File: src/rtl/tempsense_vdac_sar_ctrl.sv
// Sequential controller for the tempsense VDAC: drives the DAC code and enable,
// synchronises the comparator and runs either a binary-search SAR conversion
// or continuous +/-1 LSB tracking. Every output comes straight from a flop.
module tempsense_vdac_sar_ctrl #(
  parameter int BITWIDTH = 6,
  parameter int SETTLE_W = 4
) (
  input  logic                clk,
  input  logic                reset,
  input  logic                start,
  input  logic                stop,
  input  logic                mode,
  input  logic [SETTLE_W-1:0] settle_cycles,
  input  logic                comp_in,
  output logic [BITWIDTH-1:0] dac_data,
  output logic                dac_enable,
  output logic                busy,
  output logic                done,
  output logic [BITWIDTH-1:0] result,
  output logic                result_valid
);

  localparam int IDX_W = $clog2(BITWIDTH);
  localparam logic [BITWIDTH-1:0] MSB_CODE = {1'b1, {(BITWIDTH-1){1'b0}}};
  localparam logic [BITWIDTH-1:0] ONE_CODE = BITWIDTH'(1);
  localparam logic [BITWIDTH-1:0] MAX_CODE = {BITWIDTH{1'b1}};
  localparam logic [BITWIDTH-1:0] MIN_CODE = {BITWIDTH{1'b0}};

  typedef enum logic {
    IDLE   = 1'b0,
    SETTLE = 1'b1
  } state_t;

  state_t              state_r, state_s;
  logic [SETTLE_W-1:0] cnt_r, cnt_s;
  logic [SETTLE_W-1:0] settle_r, settle_s;
  logic                mode_r, mode_s;
  logic [IDX_W-1:0]    bit_r, bit_s;
  logic                sync1_r, sync2_r;
  logic [BITWIDTH-1:0] dac_data_s, result_s;
  logic                dac_enable_s, busy_s, done_s, result_valid_s;
  logic [BITWIDTH-1:0] cur_mask_s, trial_mask_s, sar_keep_s, track_code_s;

  // Two-flop synchroniser for the asynchronous comparator decision.
  always_ff @(posedge clk or posedge reset) begin
    if (reset) begin
      sync1_r <= 1'b0;
      sync2_r <= 1'b0;
    end else begin
      sync1_r <= comp_in;
      sync2_r <= sync1_r;
    end
  end

  // Decision datapath: resolve the SAR trial bit and the saturating tracking step.
  always_comb begin
    cur_mask_s   = ONE_CODE << bit_r;
    trial_mask_s = ONE_CODE << (bit_r - IDX_W'(1));
    sar_keep_s   = sync2_r ? dac_data : (dac_data & ~cur_mask_s);
    track_code_s = dac_data;
    if (sync2_r) begin
      track_code_s = (dac_data == MAX_CODE) ? MAX_CODE : (dac_data + ONE_CODE);
    end else begin
      track_code_s = (dac_data == MIN_CODE) ? MIN_CODE : (dac_data - ONE_CODE);
    end
  end

  // Next-state and next-output logic; stop always takes priority over a decision.
  always_comb begin
    state_s        = state_r;
    cnt_s          = cnt_r;
    settle_s       = settle_r;
    mode_s         = mode_r;
    bit_s          = bit_r;
    dac_data_s     = dac_data;
    dac_enable_s   = dac_enable;
    busy_s         = busy;
    done_s         = 1'b0;
    result_s       = result;
    result_valid_s = result_valid;
    case (state_r)
      IDLE: begin
        dac_enable_s = 1'b0;
        busy_s       = 1'b0;
        if (start && !stop) begin
          state_s      = SETTLE;
          mode_s       = mode;
          settle_s     = settle_cycles;
          cnt_s        = settle_cycles;
          dac_enable_s = 1'b1;
          busy_s       = 1'b1;
          if (!mode) begin
            dac_data_s = MSB_CODE;
            bit_s      = IDX_W'(BITWIDTH - 1);
          end else begin
            dac_data_s = result_valid ? result : MSB_CODE;
          end
        end else begin
          state_s = IDLE;
        end
      end
      SETTLE: begin
        if (stop) begin
          state_s      = IDLE;
          busy_s       = 1'b0;
          dac_enable_s = 1'b0;
        end else if (cnt_r != {SETTLE_W{1'b0}}) begin
          cnt_s = cnt_r - SETTLE_W'(1);
        end else if (!mode_r) begin
          if (bit_r != {IDX_W{1'b0}}) begin
            dac_data_s = sar_keep_s | trial_mask_s;
            bit_s      = bit_r - IDX_W'(1);
            cnt_s      = settle_r;
          end else begin
            dac_data_s     = sar_keep_s;
            result_s       = sar_keep_s;
            done_s         = 1'b1;
            result_valid_s = 1'b1;
            state_s        = IDLE;
            busy_s         = 1'b0;
            dac_enable_s   = 1'b0;
          end
        end else begin
          dac_data_s     = track_code_s;
          result_s       = track_code_s;
          done_s         = 1'b1;
          result_valid_s = 1'b1;
          cnt_s          = settle_r;
        end
      end
      default: begin
        state_s      = IDLE;
        busy_s       = 1'b0;
        dac_enable_s = 1'b0;
      end
    endcase
  end

  // State, counters and registered outputs.
  always_ff @(posedge clk or posedge reset) begin
    if (reset) begin
      state_r      <= IDLE;
      cnt_r        <= {SETTLE_W{1'b0}};
      settle_r     <= {SETTLE_W{1'b0}};
      mode_r       <= 1'b0;
      bit_r        <= {IDX_W{1'b0}};
      dac_data     <= {BITWIDTH{1'b0}};
      dac_enable   <= 1'b0;
      busy         <= 1'b0;
      done         <= 1'b0;
      result       <= {BITWIDTH{1'b0}};
      result_valid <= 1'b0;
    end else begin
      state_r      <= state_s;
      cnt_r        <= cnt_s;
      settle_r     <= settle_s;
      mode_r       <= mode_s;
      bit_r        <= bit_s;
      dac_data     <= dac_data_s;
      dac_enable   <= dac_enable_s;
      busy         <= busy_s;
      done         <= done_s;
      result       <= result_s;
      result_valid <= result_valid_s;
    end
  end

endmodule

File: config.mk
export PLATFORM = asap7
export DESIGN_NAME = tempsense_vdac_sar_ctrl
export DESIGN_NICKNAME = d
export VERILOG_FILES = /design/src/rtl/tempsense_vdac_sar_ctrl.sv
export SDC_FILE = /design/constraint.sdc
export NUM_CORES = 1
export LEC_CHECK = 0
export ABC_AREA = 1
export BUFFER_PORTS_ARGS = -buffer_cell BUFx2_ASAP7_75t_R
export CAP_MARGIN = 0
export CORE_ASPECT_RATIO = 1.5
export CORE_MARGIN = 2.5
export CORE_UTILIZATION = 40
export CORNER = TC
export DETAILED_ROUTE_END_ITERATION = 8
export SETUP_SLACK_MARGIN = 10.0
export SLEW_MARGIN = 10
export SYNTH_ARGS = -nofsm -noshare
export SYNTH_HDL_FRONTEND = slang
export SYNTH_SLANG_ARGS = --single-unit
export TNS_END_PERCENT = 1
File: constraint.sdc
# times in ps, capacitances in fF
create_clock -name clk -period 460 [get_ports clk]
set_clock_uncertainty 5 [all_clocks]
set_input_delay 23 -clock clk [delete_from_list [all_inputs] [get_ports clk]]
set_output_delay 23 -clock clk [all_outputs]
set_load 1 [all_outputs]
# Yosys cells after proc, flatten, opt, wreduce, memory -nomap -nowiden
# Index checks and enable logic that the tools add are counted.
[totals] latch_bits=0 wordCells=92 regBits=30 mem_bits_rw=0 out_inout_bits=16 n_memories=0 rom_bits=0 input_bits=10
[op_classes] n_reduce_logical=11 magnitude_cmp=0 eq_ne=12 multipliers=0 div_mod_pow=0 muxes=45 n_addsub=4 shifts=2 bitwise=6
[op_table] op="6-bit 2-to-1 mux" count=13
[op_table] op="4-bit 2-to-1 mux" count=5
[op_table] op="3-bit 2-to-1 mux" count=6
[op_table] op="1-bit 2-to-1 mux" count=16
[op_table] op="2-bit inequality test (second input constant)" count=6
[op_table] op="6-bit case mux with 2 select lines" count=1
[op_table] op="1-bit by 3-bit << shifter with 6-bit output (first input constant)" count=2
[op_table] op="3-bit inequality test (second input constant)" count=3
[op_table] op="3-bit AND reduction" count=3
[op_table] op="4-bit case mux with 2 select lines" count=1
[op_table] op="6-bit by 1-bit adder with 6-bit output (second input constant)" count=1
[op_table] op="6-bit bitwise AND" count=1
[op_table] op="6-bit equality test (second input constant)" count=1
[op_table] op="6-bit zero test" count=1
[op_table] op="6-bit NOT" count=1
[op_table] op="6-bit bitwise OR" count=1
[op_table] op="3-bit case mux with 2 select lines" count=1
[op_table] op="6-bit AND reduction" count=1
[op_table] op="6-bit by 1-bit subtractor with 6-bit output (second input constant)" count=1
[op_table] op="4-bit by 1-bit inequality test with 1-bit output (second input constant)" count=1
[op_table] op="1-bit case mux with 2 select lines" count=2
[op_table] op="4-bit AND reduction" count=1
[op_table] op="4-bit nonzero test" count=1
[op_table] op="4-bit by 1-bit subtractor with 4-bit output (second input constant)" count=1
[op_table] op="7 further kinds" count=9

# Depth between registers and ports, before layout
# Gate-level depths: netlist (run 1).
[depth] word_depth=10 ltp_mapped=9 mapped_depth_nobuf=8

# Worst setup path after synthesis (run 1)
# No wires, ideal clock.
[synth_timing] path_type="register to register" start="register dac_data[0]" end="register result[1]" path_stages_with_launch=9 t_arrival_ps=228.9 path_slack_ps=198.1 n_path_buf=0 setup_time_ps=27.9 period_less_slack_ps=261.9 t_required_ps=427.1 path_cell_list="DFFASRHQNx1 -> NAND2x2 -> NOR2x1 -> NAND2x1 -> AND2x2 -> NAND2x1 -> AOI21x1 -> OAI21x1 -> OAI21x1"
[synth_between] elab_chain_cells=4 elab_cells_between_ends=8 classes_between="2 x add/sub; 1 x eq/ne; 4 x mux; 1 x reduce/logical"
[synth_lines] item="start, declared" line="15" rtl="output logic [BITWIDTH-1:0] dac_data,"
[synth_lines] item="start signal, assigned" line="147" rtl="dac_data <= {BITWIDTH{1'b0}};"
[synth_lines] item="start signal, assigned" line="159" rtl="dac_data <= dac_data_s;"
[synth_lines] item="6-bit by 1-bit subtractor with 6-bit output (tied with other cells)" line="64" rtl="track_code_s = (dac_data == MIN_CODE) ? MIN_CODE : (dac_data - ONE_CODE);"
[synth_lines] item="6-bit 2-to-1 mux, on equally long branches" line="64, 62"
[synth_lines] item="6-bit 2-to-1 mux (*)" line="61" rtl="if (sync2_r) begin"
[synth_lines] item="6-bit 2-to-1 mux (*)" line="109" rtl="end else if (!mode_r) begin"
[synth_lines] item="end signal, assigned" line="151" rtl="result <= {BITWIDTH{1'b0}};"
[synth_lines] item="end signal, assigned" line="163" rtl="result <= result_s;"
[synth_lines] item="end, declared" line="19" rtl="output logic [BITWIDTH-1:0] result,"
# Mark *: on every way between the ends. The rest lies on a longest branch, timed or not.
# A chain may end at the register's enable or synchronous reset.

# Final worst setup path (run 1)
[layout_timing] start="register state_r" end="register bit_r[0]"
[layout_between] elab_chain_cells=3 elab_cells_between_ends=9 classes_between="6 x eq/ne; 1 x mux; 1 x bitwise; 1 x reduce/logical"
[layout_lines] item="start, declared" line="34" rtl="state_t state_r, state_s;"
[layout_lines] item="start signal, assigned" line="154" rtl="state_r <= state_s;"
[layout_lines] item="1-bit NOT (no line)"
[layout_lines] item="2-bit inequality test (no line)"
[layout_lines] item="6-bit AND reduction (no line)"
[layout_lines] item="end signal, assigned" line="146" rtl="bit_r <= {IDX_W{1'b0}};"
[layout_lines] item="end signal, assigned" line="158" rtl="bit_r <= bit_s;"
[layout_lines] item="end, declared" line="38" rtl="logic [IDX_W-1:0] bit_r, bit_s;"
# Parallel ways exist; a longest one is shown, timed or not.

==> results.sh, run 1 <==
export IMPL_netlist_cell_type_count=33
export IMPL_synthToLayoutAreaGrowth_pct=21.4
export IMPL_endpoint_kind="flip-flop"
export IMPL_fp_row_count=39
export IMPL_clockBufferDepth=2
export IMPL_cp_data_required_time_ps=488
export IMPL_synth_area_um2=31.0
export IMPL_slew_headroom_pct=66.1
export IMPL_ys_seq_elements=30
export IMPL_max_vdd_ir_drop_mv=2.08
export IMPL_synth_cells=238
export IMPL_yosys_warnings=1
export IMPL_fin_util_pct=50.2
export IMPL_synthArstFlopShare_pct=100
export IMPL_cts_buffers_inserted=5
export IMPL_drc=0
export IMPL_fillers=434
export IMPL_maxCapViolCount=0
export IMPL_power_density_mw_per_mm2=11000
export IMPL_seq_area_frac_synth_pct=36.7
export IMPL_path_clk_slew_ps=27
export IMPL_hold_viol=0
export IMPL_core_um2=75.1
export IMPL_gr_total_overflow=0
export IMPL_finalCritPeriodShare_pct=74.3
export IMPL_place_congestion=0.550
export IMPL_drtIter0Drc=65
export IMPL_nets=317
export IMPL_hp_class="input pin to flip-flop"
export IMPL_wl_m2_um=219
export IMPL_worstPathCellList="AND3x1 -> AO21x2 -> NAND2x1 -> OR3x1 -> NAND2x1"
export IMPL_dieArea_um2=192
export IMPL_final_cell_area_um2=37.6
export IMPL_postRouteAntennaNets=0
export IMPL_criticalPathCategory="flip-flop to flip-flop"
export IMPL_cts_max_level=2
export IMPL_p_comb_share_pct=52.7
export IMPL_switchingPower_uw=184
export IMPL_vias=2165
export IMPL_die_height_um=15.8
export IMPL_dpl_cell_area_um2=35.6
export IMPL_power_total_uw=416
export IMPL_arrival_ps=369
export IMPL_clock_sinks=30
export IMPL_diodes=0
export IMPL_grt_pass1_wl_um=1030
export IMPL_crit_slowest_cell="DFFASRHQNx1"
export IMPL_hpwlAfterDp_um=501
export IMPL_drive_above_1_share_pct=30.2
export IMPL_post_cts_setup_buffer_count=0
export IMPL_cp_max_fo=14
export IMPL_top_layer="M5"
export IMPL_pre_cts_ws_ps=120
export IMPL_synth_ff_type="DFFASRHQNx1"
export IMPL_cp_common_cell="NAND2x1"
export IMPL_fmax_ghz=2.93
export IMPL_postSynthAreaPerCell_um2=0.130
export IMPL_wire_per_inst_um=1.63
export IMPL_ioPinCount=26
export IMPL_grt_pass1_vias=2113
export IMPL_clock_latency_ps=51
export IMPL_cp_slowest_stage_delay_ps=102
export IMPL_p_seq_share_pct=33.9
export IMPL_status="finished clean"
export IMPL_clockPowerShare_pct=13.4
export IMPL_grt_max_degree=31
export IMPL_start_util_pct=41.3
export IMPL_dr_pass1_iters=3
export IMPL_setup_slack_ps=118
export IMPL_slew_violations=0
export IMPL_io_buffers=25
export IMPL_worstSetupStartpointType="flip-flop"
export IMPL_grt_use_total_pct=4.11
export IMPL_p_leak_uw=0.0238
export IMPL_p_int_uw=231
export IMPL_cts_tree="built"
export IMPL_cts_root_buf="BUFx2"
export IMPL_min_period_ps=342
export IMPL_wl_m3_um=349
export IMPL_wl_m4_um=43
export IMPL_detail_route_vias_per_cell=5.61
export IMPL_die_w_um=12.2
export IMPL_multiInputGateArea_um2=17.1
export IMPL_swShare_pct=44.3
export IMPL_grt_setup_unrepaired="false"
export IMPL_wl_um=630
export IMPL_tns_ps=0
export IMPL_critical_path_top_delay_family="simple AND/OR/NAND/NOR gates"
export IMPL_tightest_slew_ps=109
export IMPL_final_seq_area_um2=11.4
export IMPL_cp_num_buf_inv=0
export IMPL_finalSetupViolations=0
## synth_stat cells, types with 2 or more instances
cell,number,share of area (%)
INVx2,4,0.75
NOR2x2,3,1.4
OA211x2,2,0.75
BUFx3,2,0.56
AND3x1,4,1.1
DFFASRHQNx1,30,37
NOR2x1,28,7.9
NAND2x1,27,7.6
OA21x2,15,4.9
OA22x2,2,0.94
AO21x1,16,4.5
OAI21x1,21,7.9
NAND2x2,3,1.4
AND4x1,2,0.66
XOR2x2,4,2.1
OR3x1,6,1.7
AND2x2,5,1.4
INVx1,29,4.1
BUFx2,5,1.2
AOI21x1,17,6.4
## flip-flops by register name, indices dropped and copies added (netlist names), 3 cells and up
register,count
dac_data,6
cnt_r,4
result,6
settle_r,4
bit_r,3
## through the flow
step	cells	hold WS, ps
2_1_floorplan	267	7.62
6_report	386	3.65
3_3_place_gp	363	23.4
3_5_place_dp	363	23.5
5_1_grt	386	0.666
4_1_cts	380	0.450
## worst min-delay path, stage by stage
cell    delay, ps
BUFx2          15
BUFx2          18
AO21x1         20
## layer usage
metal / global-route usage, % / vias to the layer above
M1: - / 880
M2: 7.31 / 1204
M3: 9.48 / 63
M4: 1.71 / 18
M5: 1.28 / 0
M6: 0 / 0
M7: 0 / -
## final cells by class
type                    instances  share of cell area (%)
tie cells                      30                    3.49
flip-flops and latches         30                    30.2
clock buffers                   8                    2.17
well taps                      78                    6.04
multi-input cells             164                    45.3
repair buffers                 42                    8.60
inverters                      34                    4.18
## cell usage in the layout, fill, tap and decap left out
master	count
NOR2x2	3
DFFASRHQNx1	30
AOI22x1	1
NAND2x2	3
OA211x2	2
TIEHIx1	30
AO21x2	1
INVx2	4
AO21x1	16
BUFx2	44
INVx1	29
OAI22x1	1
INVx3	1
AND3x1	4
OAI21x1	21
NAND2x1	27
NAND3x1	1
OR2x2	1
AND3x4	1
BUFx10	1
AND4x1	2
AOI221x1	1
BUFx8	1
AO22x1	1
AND2x2	5
BUFx3	2
NOR2x1	28
BUFx6f	2
OA21x2	15
XOR2x2	4
AND2x4	1
OA22x2	2
OR3x1	6
AOI21x1	17
## power by group through the flow
stage	combinational (uW)	sequential (uW)	clock (uW)
floorplan	193	135	0
global placement	218	144	0
detailed placement	219	144	0
CTS	221	142	56.7
global route	233	144	59.5
finish	219	141	55.7
## what timing repair did
item                                   in CTS  in global routing
gates resized for setup                     0                  0
endpoints found under the hold margin       7                  8
hold buffers                                9                  4
## path summary, 6_finish.rpt
| check | start | slack, ps | to | cells past startpoint |
|---|---|---|---|---|
| hold / removal | settle_cycles[2] | 4 | settle_r[2]$_DFFE_PP0P_ | 3 |
| max in group asynchronous | reset | 377 | bit_r[2]$_DFFE_PP0P_ | 5 |
| hold reg to reg | sync1_r$_DFF_PP0_ | 40 | sync2_r$_DFF_PP0_ | 1 |
| min in group asynchronous | reset | 10 | sync1_r$_DFF_PP0_ | 4 |
| setup reg to reg | state_r$_DFF_PP0_ | 118 | bit_r[0]$_DFFE_PP0P_ | 5 |
| setup / recovery | state_r$_DFF_PP0_ | 118 | bit_r[0]$_DFFE_PP0P_ | 5 |
## logic make-up after synthesis
logic type / Yosys count / synth area share (%)
and+or+nand+nor: 82 / 25.2
DFF: 30 / 36.7
xor gates and xnor gates: 4 / 2.07
other: 1 / 0.141
buffers and inverters: 43 / 8.14
AOI/OAI and AO/OA: 78 / 27.8
No activity file was read; power rests on OpenSTA's default activity.
==> run 2: changes to the inputs <==
- clock period: 460 -> 280 ps (I/O delays scaled with it)
==> run 2 against run 1 <==
Effect of this change: sequential cell count is the same; cell area grew 5.1%; register-to-register slack lost 100 ps; maximum frequency rose by 28%; final cell count grew 6.0%; worst hold slack gained 0.42 ps; critical path depth up 3; sequential power grew 53%; sequential share of layout area down 1.5 points; die area is the same; largest cell class unchanged; largest power group unchanged.
==> results.sh, run 2 (synthesized netlist as in run 1, its figures left out) <==
export IMPL_status="finished clean"
export IMPL_clockBufferDepth=2
export IMPL_wl_m2_um=223
export IMPL_cp_num_buf_inv=0
export IMPL_path_clk_slew_ps=31
export IMPL_die_height_um=15.8
export IMPL_grt_pass1_wl_um=1080
export IMPL_fmax_ghz=3.76
export IMPL_cp_max_fo=4
export IMPL_core_um2=75.1
export IMPL_crit_slowest_cell="DFFASRHQNx1"
export IMPL_tightest_slew_ps=96.2
export IMPL_cp_slowest_stage_delay_ps=80
export IMPL_max_vdd_ir_drop_mv=3.82
export IMPL_cp_data_required_time_ps=308
export IMPL_hp_class="input pin to asynchronous set/reset pin"
export IMPL_hold_viol=0
export IMPL_start_util_pct=41.3
export IMPL_wl_m4_um=48
export IMPL_gr_total_overflow=0
export IMPL_cp_common_cell="NAND2x1"
export IMPL_cts_max_level=2
export IMPL_clock_sinks=30
export IMPL_cts_tree="built"
export IMPL_ioPinCount=26
export IMPL_fp_row_count=39
export IMPL_vias=2296
export IMPL_synthToLayoutAreaGrowth_pct=27.6
export IMPL_detail_route_vias_per_cell=5.61
export IMPL_nets=340
export IMPL_p_leak_uw=0.0263
export IMPL_finalSetupViolations=0
export IMPL_die_w_um=12.2
export IMPL_cts_buffers_inserted=5
export IMPL_layout_common_cells="47 x BUFx2, 30 x DFFASRHQNx1, 30 x TIEHIx1, 29 x INVx1, 28 x NOR2x1"
export IMPL_wl_m3_um=370
export IMPL_placedCellCount=382
export IMPL_finalCritPeriodShare_pct=95.0
export IMPL_postRouteAntennaNets=0
export IMPL_arrival_ps=294
export IMPL_critical_path_top_delay_family="simple AND/OR/NAND/NOR gates"
export IMPL_hpwlAfterDp_um=526
export IMPL_drtIter0Drc=56
export IMPL_grt_use_total_pct=4.35
export IMPL_slew_violations=0
export IMPL_place_congestion=0.563
export IMPL_min_period_ps=266
export IMPL_pre_cts_ws_ps=11.0
export IMPL_grt_setup_unrepaired="true"
export IMPL_drc=0
export IMPL_maxCapViolCount=0
export IMPL_drive_above_1_share_pct=35.0
export IMPL_tns_ps=0
export IMPL_dr_pass1_iters=3
export IMPL_critPathLaunch="dac_data[3]$_DFFE_PP0P_"
export IMPL_final_cell_area_um2=39.6
export IMPL_wire_per_inst_um=1.63
export IMPL_rr_startpoint="dac_data[3]$_DFFE_PP0P_"
export IMPL_power_density_mw_per_mm2=18500
export IMPL_final_cells=409
export IMPL_fin_util_pct=52.7
export IMPL_grt_pass1_vias=2220
export IMPL_final_common_cell="BUFx2"
export IMPL_diodes=0
export IMPL_io_buffers=25
export IMPL_clock_latency_ps=52
export IMPL_top_regs="dac_data x6, result x6"
export IMPL_dpl_cell_area_um2=37.3
export IMPL_worstPathCellList="NAND2x1 -> NOR2x1 -> NAND2x1 -> AND2x2 -> NAND2x1 -> AOI21x1 -> OAI21x1 -> AOI21x1"
export IMPL_slew_headroom_pct=70.0
export IMPL_dieArea_um2=192
export IMPL_endpoint_kind="flip-flop"
export IMPL_grt_max_degree=31
export IMPL_wl_um=668
export IMPL_criticalPathCategory="flip-flop to flip-flop"
export IMPL_setup_slack_ps=13.9
export IMPL_cts_root_buf="BUFx2"
export IMPL_worstSetupStartpointType="flip-flop"
[run 2: report_power, final]
part | switching, uW | total (uW) | internal, uW
sequential | 45.5 | 216 | 171
clock | 44.6 | 92.9 | 48.3
combinational | 226 | 423 | 197
[run 2: path summary, 6_finish.rpt]
check,endpoint,slack [ps],cells past startpoint
min in group clk,settle_r[1]$_DFFE_PP0P_,9,4
min,sync1_r$_DFF_PP0_,4,4
max reg2reg,dac_data[1]$_DFFE_PP0P_,14,8
min reg2reg,sync2_r$_DFF_PP0_,41,1
max,dac_data[1]$_DFFE_PP0P_,14,8
max in group asynchronous,settle_r[2]$_DFFE_PP0P_,236,4
[run 2: final cells by class]
cell class / instances / area [um^2]
repair buffers: 65 / 5.15
flip-flops and latches: 30 / 11.4
clock buffers: 8 / 0.816
well taps: 78 / 2.27
tie cells: 30 / 1.31
multi-input cells: 164 / 17.1
inverters: 34 / 1.57
fillers: 438 / 35.5
[run 2: what timing repair did]
item	in CTS	in global routing
hold buffers	15	1
resized for setup	0	0
setup endpoints to repair	0	6
setup buffers	0	3
hold endpoints to repair	41	1
[run 2: layer usage]
metal / track usage [%] / vias to the layer above / share of wire [%]
M1: - / 926 / -
M2: 7.14 / 1253 / 33
M3: 10.2 / 93 / 55
M4: 1.98 / 24 / 7.2
M5: 1.72 / 0 / 3.9
M6: 0 / 0 / 0
M7: 0 / - / 0
[run 2: worst reg2reg max path, delay by kind of cell (launching register included)]
kind / cells / stage delay, ps
simple gates: 5 / 112
flops: 1 / 80
compound gates: 3 / 49
[run 2: metrics by stage]
stage                     hold WS (ps)  total power, uW
final                             4.06              732
after global routing              1.54              765
after global placement            14.5              633
after CTS                        0.881              730
after detailed placement          14.5              634
after floorplan                  -1.38              538
==> run 3: changes to the inputs <==
- MAX_ROUTING_LAYER: unset -> M5
- SLEW_MARGIN: 10 -> 40
==> run 3 against run 2 <==
Effect of this change: via count down 0.78%; die area unchanged; worst hold slack worse by 0.75 ps; largest cell class unchanged.
==> results.sh, run 3 (synthesized netlist as in run 1, its figures left out) <==
export IMPL_status="finished clean"
export IMPL_ioPinCount=26
export IMPL_cts_buffers_inserted=5
export IMPL_place_congestion=0.625
export IMPL_clock_sinks=30
export IMPL_finalCritPeriodShare_pct=93.4
export IMPL_grt_use_total_pct=5.78
export IMPL_path_clk_slew_ps=31
export IMPL_drtIter0Drc=33
export IMPL_die_height_um=15.8
export IMPL_endpoint_kind="flip-flop"
export IMPL_hold_viol=0
export IMPL_drive_above_1_share_pct=35.6
export IMPL_worstSetupStartpointType="flip-flop"
export IMPL_critPathLaunch="dac_data[0]$_DFFE_PP0P_"
export IMPL_cts_max_level=2
export IMPL_reg2reg_depth=8
export IMPL_wl_m2_um=218
export IMPL_finalSetupViolations=0
export IMPL_core_um2=75.1
export IMPL_nets=343
export IMPL_top_regs="dac_data x6, result x6"
export IMPL_max_vdd_ir_drop_mv=3.37
export IMPL_p_leak_uw=0.0273
export IMPL_wire_per_inst_um=1.63
export IMPL_placedCellCount=382
export IMPL_slew_headroom_pct=70.5
export IMPL_gr_total_overflow=0
export IMPL_detail_route_vias_per_cell=5.53
export IMPL_wl_m3_um=384
export IMPL_power_density_mw_per_mm2=18400
export IMPL_grt_pass1_wl_um=1100
export IMPL_postRouteAntennaNets=0
export IMPL_die_w_um=12.2
export IMPL_cp_data_required_time_ps=311
export IMPL_diodes=0
export IMPL_rr_startpoint="dac_data[0]$_DFFE_PP0P_"
export IMPL_cts_tree="built"
export IMPL_fp_row_count=39
export IMPL_tns_ps=0
export IMPL_maxCapViolCount=0
export IMPL_wl_um=673
export IMPL_grt_max_degree=31
export IMPL_dr_pass1_iters=4
export IMPL_dieArea_um2=192
export IMPL_criticalPathCategory="flip-flop to flip-flop"
export IMPL_final_common_cell="BUFx2"
export IMPL_cts_root_buf="BUFx2"
export IMPL_slew_violations=0
export IMPL_tightest_slew_ps=94.3
export IMPL_min_period_ps=261
export IMPL_clock_latency_ps=52
export IMPL_fin_util_pct=53.2
export IMPL_synthToLayoutAreaGrowth_pct=28.8
export IMPL_vias=2278
export IMPL_setup_slack_ps=18.6
export IMPL_pre_cts_ws_ps=12.3
export IMPL_drc=0
export IMPL_grt_setup_unrepaired="true"
export IMPL_start_util_pct=41.3
export IMPL_cp_max_fo=4
export IMPL_r2r_end="dac_data[1]$_DFFE_PP0P_"
export IMPL_grt_pass1_vias=2191
export IMPL_fmax_ghz=3.83
export IMPL_clockBufferDepth=2
export IMPL_hpwlAfterDp_um=523
export IMPL_hp_class="input pin to asynchronous set/reset pin"
export IMPL_io_buffers=25
export IMPL_r2r_setup_slack_ps=19
export IMPL_arrival_ps=293
export IMPL_final_cells=412
export IMPL_layout_common_cells="47 x BUFx2, 30 x DFFASRHQNx1, 30 x TIEHIx1, 29 x INVx1, 28 x NOR2x1"
export IMPL_wl_m4_um=53
export IMPL_power_total_uw=733
## run 3: worst max path at each step
stage,cells past startpoint,to
3_5_place_dp,8,result[1]$_DFFE_PP0P_
2_1_floorplan,8,result[1]$_DFFE_PP0P_
6_report,8,dac_data[1]$_DFFE_PP0P_
4_1_cts,8,result[1]$_DFFE_PP0P_
3_3_place_gp,8,result[1]$_DFFE_PP0P_
5_1_grt,8,dac_data[1]$_DFFE_PP0P_
## run 3: through the flow
stage	cell area [um^2]	hold slack, ps
2_1_floorplan	32.3	-1.38
3_3_place_gp	37.3	14.5
3_5_place_dp	37.3	14.6
4_1_cts	39.2	0.876
5_1_grt	39.9	1.75
6_report	39.9	3.31
## run 3: per-layer routing
layer,vias up,global-route usage (%),part of all wire (%)
M1,932,-,-
M2,1259,7.32,32
M3,70,10.6,57
M4,17,2.10,7.9
M5,0,1.32,2.5
M6,0,-,0
M7,-,-,0
## run 3: what timing repair did
action                                  in CTS  in global routing
hold buffers                                15                  1
endpoints found under the setup margin       0                  6
resized for setup                            0                  0
endpoints found under the hold margin       42                  1
setup buffers                                0                  6
## run 3: final cells by class
type,count,area (um^2)
repair buffers,68,5.53
fillers,462,35.1
clock buffers,8,0.816
tie cells,30,1.31
inverters,34,1.57
multi-input cells,164,17.1
well taps,78,2.27
flip-flops and latches,30,11.4
## run 3: power breakdown
group / internal, uW / leakage [uW] / switching (uW)
combinational: 198 / 0.0211 / 226
clock: 48.3 / 0.000955 / 45.3
sequential: 171 / 0.00524 / 45.4
total: 417 / 0.0273 / 316
## run 3: worst max-delay path: stages (launching register included)
cell and delay (ps):
DFFASRHQNx1 86, NAND2x2 26, NOR2x1 21, NAND2x1 19, AND2x2 29, NAND2x1 12, AOI21x1 19, OAI21x1 14
AOI21x1 14
